**src/rtl/f5_reader.sv**
```systemverilog
// F5 buffer reader: streams N_ELEM elements from the F5 buffer to the F6 stage
// through a credit-controlled show-ahead FIFO that absorbs the buffer read latency.
module f5_reader #(
    parameter int N_ELEM     = 120,
    parameter int RD_LAT     = 3,
    parameter int FIFO_DEPTH = 4
) (
    input  logic        clk,
    input  logic        rst,
    input  logic        start,
    output logic        busy,
    output logic        done,
    output logic [4:0]  f5_raddr,
    output logic [3:0]  f5_sel,
    input  logic [15:0] f5_rdata,
    output logic [15:0] dout,
    output logic        dout_valid,
    input  logic        dout_ready,
    output logic        dout_last,
    output logic [8:0]  dout_idx
);
    localparam int PW = (FIFO_DEPTH > 1) ? $clog2(FIFO_DEPTH) : 1;
    localparam int CW = $clog2(FIFO_DEPTH + RD_LAT + 1) + 1;
    localparam logic [9:0] N_ELEM_W  = 10'(N_ELEM);
    localparam logic [9:0] LAST_ISSUE = 10'(N_ELEM - 1);
    localparam logic [8:0] LAST_IDX  = 9'(N_ELEM - 1);

    typedef enum logic [1:0] {IDLE, READ, DRAIN, DONE} state_t;

    state_t            state;
    logic [9:0]        issue_cnt;
    logic [8:0]        push_cnt;
    logic [RD_LAT-1:0] inflight_sr;
    logic [15:0]       data_mem [FIFO_DEPTH];
    logic [8:0]        idx_mem  [FIFO_DEPTH];
    logic [FIFO_DEPTH-1:0] last_mem;
    logic [PW-1:0]     wr_ptr, rd_ptr;
    logic [CW-1:0]     fifo_count, inflight, credit_used;
    logic              issue, push, pop;

    function automatic logic [PW-1:0] next_ptr(input logic [PW-1:0] p);
        return (p == PW'(FIFO_DEPTH - 1)) ? '0 : p + PW'(1);
    endfunction

    always_comb begin
        inflight = '0;
        for (int i = 0; i < RD_LAT; i++) inflight = inflight + CW'(inflight_sr[i]);
    end

    // A slot popped this cycle is already free, so it is credited back immediately;
    // this keeps one issue per cycle with FIFO_DEPTH = RD_LAT+1.
    assign push        = inflight_sr[RD_LAT-1];
    assign dout_valid  = (fifo_count != '0);
    assign pop         = dout_valid & dout_ready;
    assign credit_used = fifo_count + inflight - CW'(pop);
    assign issue       = (state == READ) && (issue_cnt < N_ELEM_W) &&
                         (credit_used < CW'(FIFO_DEPTH));

    assign dout      = data_mem[rd_ptr];
    assign dout_idx  = idx_mem[rd_ptr];
    assign dout_last = dout_valid & last_mem[rd_ptr];

    always_ff @(posedge clk or posedge rst) begin
        if (rst) begin
            state     <= IDLE;
            busy      <= 1'b0;
            done      <= 1'b0;
            issue_cnt <= '0;
            f5_raddr  <= '0;
            f5_sel    <= '0;
        end else begin
            case (state)
                IDLE: begin
                    if (start) begin
                        state     <= READ;
                        busy      <= 1'b1;
                        issue_cnt <= '0;
                    end
                end
                READ: begin
                    if (issue) begin
                        f5_raddr  <= issue_cnt[8:4];
                        f5_sel    <= issue_cnt[3:0];
                        issue_cnt <= issue_cnt + 10'd1;
                        if (issue_cnt == LAST_ISSUE) state <= DRAIN;
                    end
                end
                DRAIN: begin
                    if (pop && dout_last) begin
                        state <= DONE;
                        done  <= 1'b1;
                    end
                end
                DONE: begin
                    state <= IDLE;
                    busy  <= 1'b0;
                    done  <= 1'b0;
                end
                default: state <= IDLE;
            endcase
        end
    end

    always_ff @(posedge clk or posedge rst) begin
        if (rst) begin
            inflight_sr <= '0;
            wr_ptr      <= '0;
            rd_ptr      <= '0;
            fifo_count  <= '0;
            push_cnt    <= '0;
            last_mem    <= '0;
            for (int i = 0; i < FIFO_DEPTH; i++) begin
                data_mem[i] <= '0;
                idx_mem[i]  <= '0;
            end
        end else begin
            inflight_sr[0] <= issue;
            for (int i = 1; i < RD_LAT; i++) inflight_sr[i] <= inflight_sr[i-1];

            if (push) begin
                data_mem[wr_ptr] <= f5_rdata;
                idx_mem[wr_ptr]  <= push_cnt;
                last_mem[wr_ptr] <= (push_cnt == LAST_IDX);
                wr_ptr           <= next_ptr(wr_ptr);
                push_cnt         <= push_cnt + 9'd1;
            end
            if (state == IDLE && start) push_cnt <= '0;
            if (pop) rd_ptr <= next_ptr(rd_ptr);

            if (push && !pop)      fifo_count <= fifo_count + CW'(1);
            else if (!push && pop) fifo_count <= fifo_count - CW'(1);
        end
    end
endmodule

```
**config.mk**
```make
export PLATFORM = ihp-sg13g2
export DESIGN_NAME = f5_reader
export DESIGN_NICKNAME = d
export VERILOG_FILES = /design/src/rtl/f5_reader.sv
export SDC_FILE = /design/constraint.sdc
export NUM_CORES = 1
export LEC_CHECK = 0
export BUFFER_PORTS_ARGS = -buffer_cell sg13g2_buf_1
export CELL_PAD_IN_SITES_DETAIL_PLACEMENT = 0
export CELL_PAD_IN_SITES_GLOBAL_PLACEMENT = 1
export CORE_ASPECT_RATIO = 0.5
export CORE_MARGIN = 22
export CORE_UTILIZATION = 40
export DETAILED_ROUTE_END_ITERATION = 8
export PLACE_DENSITY_LB_ADDON = 0.1
export SYNTH_ARGS = -nofsm -noshare
export SYNTH_HDL_FRONTEND = slang
export SYNTH_SLANG_ARGS = --single-unit
```
**constraint.sdc**
```tcl
create_clock -name clk -period 3.9 [get_ports clk]
set_input_delay 0.585 -clock clk [delete_from_list [all_inputs] [get_ports clk]]
set_output_delay 0.585 -clock clk [all_outputs]
set_load 0.01 [all_outputs]
```
==> flow_summary.toml, run 1 <==
[run_status]
status = "finished with violations"
violations = "max-fanout violations"

[worst_setup_path]
crit_type = "reg2out"
cp.required_ns = 3.31
startpoint_type = "flop"
end_kind = "output pin"
worstPathArrival_ns = 1.75
cp_max_fo = 7

[place]
dp_hpwl_um = 14200
io_buffers = 57
place_ws_ns = 1.53
routabilityCongestion = 0.484
place_inst = 552

[sta]
setup_ws_ns = 1.57
worstMarginPinSlew_ns = 0.670
setup_viol = 0
timing.fmax_mhz = 429
post-route-min-period_ns = 2.33
fin_setup_tns_ns = 0
finalCritPeriodShare = 0.598
drv_fanout = 1
maxSlewHeadroom = 0.733
drv_slew = 0
finalClockSkew_ns = 0.00389
hold_violations = 0
rsz0062_at_grt = "false"

[floorplanning]
fp.dieArea_um2 = 48600
initial_core_util = 0.408
die_h_um = 167
boundaryPins = 58
fp.dieW_um = 291
tapCellCount = 0
rows = 32
core-area_um2 = 29800

[global_routing]
antenna_found_initial = 0
grt_pass1_wl_um = 32200
grt_pass1_vias = 4605
overflow = 0
grt_max_degree = 17
grt_use_total = 0.0568

[cells_and_area]
register_area_um2 = 7200
fillers = 1645
drive_above_1_share = 0.0896
stdcell_count = 614
design.final.nets = 623
antennaDiodeCount = 0
fin_util = 0.473
syn2layout_area_growth_pct = 15.8
multi_input_area_um2 = 4420

[clock_network]
cts-buffers-inserted = 49
ctsResizeCount = 0
ctsRootBufferMaster = "buf_8"
clock_latency_ns = 0.36
cts_setup_buffers = 0
cts_sinks = 147
htreeDepth = 5
cts_tree = "done"
clk_pin_slew_ns = 0.03
clockBufferDepth = 3
hold_buffers = 0

[synth]
postSynthCellCount = 484
synth_warnings = 1
synth-main-ff-cell = "dfrbpq_1"
syn-num-nets = 504
yosys.area.top_type = "dfrbpq_1"
yosysSeqAreaShare = 0.592
ys_ff_latch = 147
syn_avg_cell_area_um2 = 25.1
synth.top_cells.by_count = "147 x dfrbpq_1, 108 x mux2_1, 28 x buf_1, 26 x mux4_1, 19 x nand2_1"
synth_top_cell_area_share = 0.592
yosysMostFrequentCell = "dfrbpq_1"
synth.distinct_cells = 34
netlist_area_um2 = 12200
yosys-top-cells-area = "dfrbpq_1 59%, mux2_1 16%, mux4_1 8.2%"

[run]
max-cap-violations = 0

[pwr]
p_clk_frac = 0.392
p_leak_nw = 1080
powerDensity_nw_per_um2 = 319
ir_drop_v = 0.00376
switching_power_mw = 0.817
swShare = 0.182
seqPwrFrac = 0.478
power_frac_comb = 0.130
p_int_mw = 3.67

[detailed_routing]
metal2Wirelength_um = 10500
drc = 0
avgRoutedWirePerCell_um = 33.0
viasPerCell = 6.56
wl_um = 20300
first_iter_violations = 142
num_vias = 4028
firstDrtPassIters = 4
postRouteAntennaNets = 0
wl_metal4_um = 8
wl_metal3_um = 9710

[hold_path]
hold_path.class = "reg2reg"
[per-layer routing]
| layer | track usage | share of wire |
|---|---|---|
| Metal3 | 0.0990 | 0.48 |
| Metal5 | 0 | 0 |
| Metal4 | 0 | 0.00040 |
| Metal2 | 0.131 | 0.52 |
[kinds of logic after synthesis]
kind of cell	Yosys count	share of synthesized area
xor gates and xnor gates	16	0.0191
and+or+nand+nor	100	0.0770
AOI/OAI and AO/OA	31	0.0251
muxes	134	0.243
buffers and inverters	56	0.0436
DFF	147	0.592
[flip-flops by register name, summed over array words and instances (netlist names)]
| signal | count |
|---|---|
| state | 2 |
| rd_ptr | 2 |
| busy | 1 |
| done | 1 |
| idx_mem | 36 |
| wr_ptr | 2 |
| issue_cnt | 10 |
| data_mem | 64 |
| last_mem | 4 |
| push_cnt | 9 |
| inflight_sr | 3 |
| fifo_count | 4 |
| f5_sel | 4 |
| f5_raddr | 5 |
[critical path, cell delays in order (launching register included)]
cell      delay, ns
dfrbpq_1       0.30
buf_1          0.34
buf_1          0.32
mux4_1         0.31
buf_1          0.10
[power by group through the flow]
stage | clock network (mW) | logic, mW | registers [mW]
after floorplan | 0 | 0.502 | 2.13
after global placement | 0 | 0.596 | 2.16
after detailed placement | 0 | 0.597 | 2.16
after CTS | 1.78 | 0.598 | 2.14
after global routing | 1.86 | 0.630 | 2.15
final | 1.76 | 0.585 | 2.14
[area by class of cell]
| type | count | share of cell area |
|---|---|---|
| Clock buffer | 49 | 0.107 |
| Clock inverter | 13 | 0.00503 |
| Inverter | 14 | 0.00554 |
| Multi-Input combinational cell | 281 | 0.314 |
| Sequential cell | 147 | 0.512 |
| Timing Repair Buffer | 110 | 0.0567 |
[per-stage QoR]
step           power [mW]  cell area [µm²]  hold WS, ns
2_1_floorplan        2.63            12200        0.210
3_3_place_gp         2.75            12500        0.227
3_5_place_dp         2.75            12500        0.232
4_1_cts              4.52            14100        0.240
5_1_grt              4.64            14100        0.244
6_report             4.48            14100        0.241
[final timing paths]
kind	start	end	slack, ns	cells after the start
setup / recovery	rd_ptr[0]	dout[10]	1.57	4
hold / removal	inflight_sr[1]	inflight_sr[2]	0.24	0
setup reg to reg	inflight_sr[2]	data_mem[59]	2.02	5
hold reg to reg	inflight_sr[1]	inflight_sr[2]	0.24	0
max in group asynchronous	rst	data_mem[51]	2.42	6
min in group asynchronous	rst	fifo_count[3]	0.56	2
[placed cells by master (no fill, tap or decap), types with 4 or more instances in the layout]
cell        n
nand2b_1    8
nand2_1    19
buf_8      33
a21oi_1     9
xor2_1      8
inv_1      26
dfrbpq_1  147
or3_1       5
buf_16     16
nor3_1      4
nand4_1     5
or2_1       4
xnor2_1     8
mux4_1     26
nor4_1      7
nor2b_1     7
mux2_1    108
nor2_1     15
nand3_1    13
buf_1     110
o21ai_1    15
No activity file was read; power rests on OpenSTA's default activity.
==> inputs of run 2 (changes only) <==
==> constraint.sdc (replaced) <==
create_clock -name clk -period 2.1 [get_ports clk]
set_input_delay 0.315 -clock clk [delete_from_list [all_inputs] [get_ports clk]]
set_output_delay 0.315 -clock clk [all_outputs]
set_load 0.01 [all_outputs]
==> run 2 against run 1 <==
Against the previous run:
- the run still ends with max-fanout violations unresolved
- power up 86%
- via count down 0.15%
- final area up 1.1%
- clock skew up 0.0015 ns
- final cell count up 2.0%
- global-route usage up 0.067 points
- sequential share of layout area down 0.54 points
- critical path depth unchanged
- die area unchanged
- sequential cell count unchanged
- core utilization up 0.51 points
- largest power group unchanged
==> flow_summary.toml, run 2 (synthesis gave the netlist of run 1 again) <==
[cells_and_area]
layout_common_cells = "147 x dfrbpq_1, 110 x buf_1, 108 x mux2_1"
multi_input_area_um2 = 4420
antennaDiodeCount = 0
syn2layout_area_growth_pct = 17.0
stdcell_count = 626
top_regs = "data_mem: 64 flops, idx_mem: 36 flops, issue_cnt: 10 flops"
fin_util = 0.478
design.final.nets = 635
register_area_um2 = 7200
drive_above_1_share = 0.109
largest_reg_flops = 64
top_register = "data_mem"
mostFrequentLayoutCell = "dfrbpq_1"
fillers = 1650

[worst_setup_path]
ff2ff_path_depth = 8
cp_slowest_cell = "dfrbpq_1"
slowest_delay_ns = 0.34
worstPathArrival_ns = 1.48
crit_type = "reg2out"
ff2ff_setup_slack_ns = 0.48
startpoint_type = "flop"
startpoint = "rd_ptr[0]"
worstPathCellList = "buf_1 > buf_1 > mux4_1 > buf_1"
cp.required_ns = 1.78
end_kind = "output pin"
r2r-end = "issue_cnt[1]"
cp_max_fo = 8
worstReg2RegStart = "inflight_sr[1]"
critPathCapture = "dout[4]"
cpMostUsedCell = "buf_1"

[pwr]
switching_power_mw = 1.53
p_int_mw = 6.82
ir_drop_v = 0.00937
swShare = 0.183
power_frac_comb = 0.132
powerDensity_nw_per_um2 = 587
p_clk_frac = 0.392
p_leak_nw = 1070
seqPwrFrac = 0.476

[floorplanning]
initial_core_util = 0.408
boundaryPins = 58
tapCellCount = 0
fp.dieArea_um2 = 48600
die_h_um = 167
rows = 32
fp.dieW_um = 291
core-area_um2 = 29800

[place]
routabilityCongestion = 0.488
place_inst = 564
io_buffers = 57
dp_hpwl_um = 14300

[sta]
worstMarginPinSlew_ns = 0.549
hold_violations = 0
post-route-min-period_ns = 1.80
finalCritPeriodShare = 0.856
drv_fanout = 1
fin_setup_tns_ns = 0
drv_slew = 0
setup_viol = 0
maxSlewHeadroom = 0.781
timing.fmax_mhz = 556
finalClockSkew_ns = 0.00542
rsz0062_at_grt = "false"

[global_routing]
metal4_usage = 0
metal3_usage = 0.103
antenna_found_initial = 0
grt_pass1_vias = 4630
grt_pass1_wl_um = 32400
overflow = 0
grt_use_total = 0.0574
grt_max_degree = 17
top_usage_layer = "Metal2"
metal2_usage = 0.129

[detailed_routing]
avgRoutedWirePerCell_um = 32.5
num_vias = 4022
postRouteAntennaNets = 0
wl_metal4_um = 44
drc = 0
firstDrtPassIters = 4
wl_um = 20400
wl_metal3_um = 9890
metal2Wirelength_um = 10400
first_iter_violations = 136
viasPerCell = 6.42

[clock_network]
htreeDepth = 5
clockBufferDepth = 3
clk_pin_slew_ns = 0.03
cts_sinks = 147
cts-buffers-inserted = 49
cts_tree = "done"
clock_latency_ns = 0.37
cts_setup_buffers = 0
ctsResizeCount = 0
hold_buffers = 0
ctsRootBufferMaster = "buf_8"

[hold_path]
hold_depth = 2
hold_path.class = "in2reg"

[run_status]
violations = "max-fanout violations"
status = "finished with violations"

[run]
max-cap-violations = 0
[run 2: cell types whose count changed in the layout (fill, tap and decap cells not counted), sizes merged]
| cell | change |
|---|---|
| buf | +12 |
[run 2: routing by layer]
| metal | vias up | part of all wire |
|---|---|---|
| Metal1 | 2148 | - |
| Metal2 | 1866 | 0.51 |
| Metal3 | 8 | 0.49 |
| Metal4 | 0 | 0.0022 |
| Metal5 | - | 0 |
[run 2: worst min path at each step]
stage	start	end
global route	f5_rdata[6]	data_mem[6]
global placement	inflight_sr[1]	inflight_sr[2]
floorplan	inflight_sr[1]	inflight_sr[2]
CTS	f5_rdata[3]	data_mem[3]
finish	f5_rdata[3]	data_mem[3]
detailed placement	inflight_sr[1]	inflight_sr[2]
[run 2: cell type report]
type | count | share of cell area
clock buffers | 49 | 0.106
clock inverters | 13 | 0.00497
inverters | 14 | 0.00561
multi-input cells | 281 | 0.311
flip-flops and latches | 147 | 0.506
repair buffers | 122 | 0.0666
[run 2: power groups by stage]
stage	clock network, mW	logic, mW	registers [mW]
CTS	3.31	1.12	3.97
floorplan	0	0.933	3.94
global route	3.45	1.18	3.99
detailed placement	0	1.12	4.00
global placement	0	1.12	4.00
finish	3.28	1.10	3.97
[run 2: per-stage QoR]
step	cell area, µm²	setup WS, ns	power, mW	hold WS [ns]
after global routing	14200	0.184	8.62	0.153
after CTS	14200	0.241	8.41	0.151
after detailed placement	12700	0.253	5.12	0.226
after floorplan	12200	0.298	4.87	0.210
after global placement	12700	0.294	5.12	0.226
final	14200	0.302	8.35	0.178
[run 2: worst max-delay path: cells and delay by family, from the launching register on]
| kind | cells | cell delay [ns] |
|---|---|---|
| buffers and inverters | 3 | 0.59 |
| DFF | 1 | 0.34 |
| muxes | 1 | 0.18 |
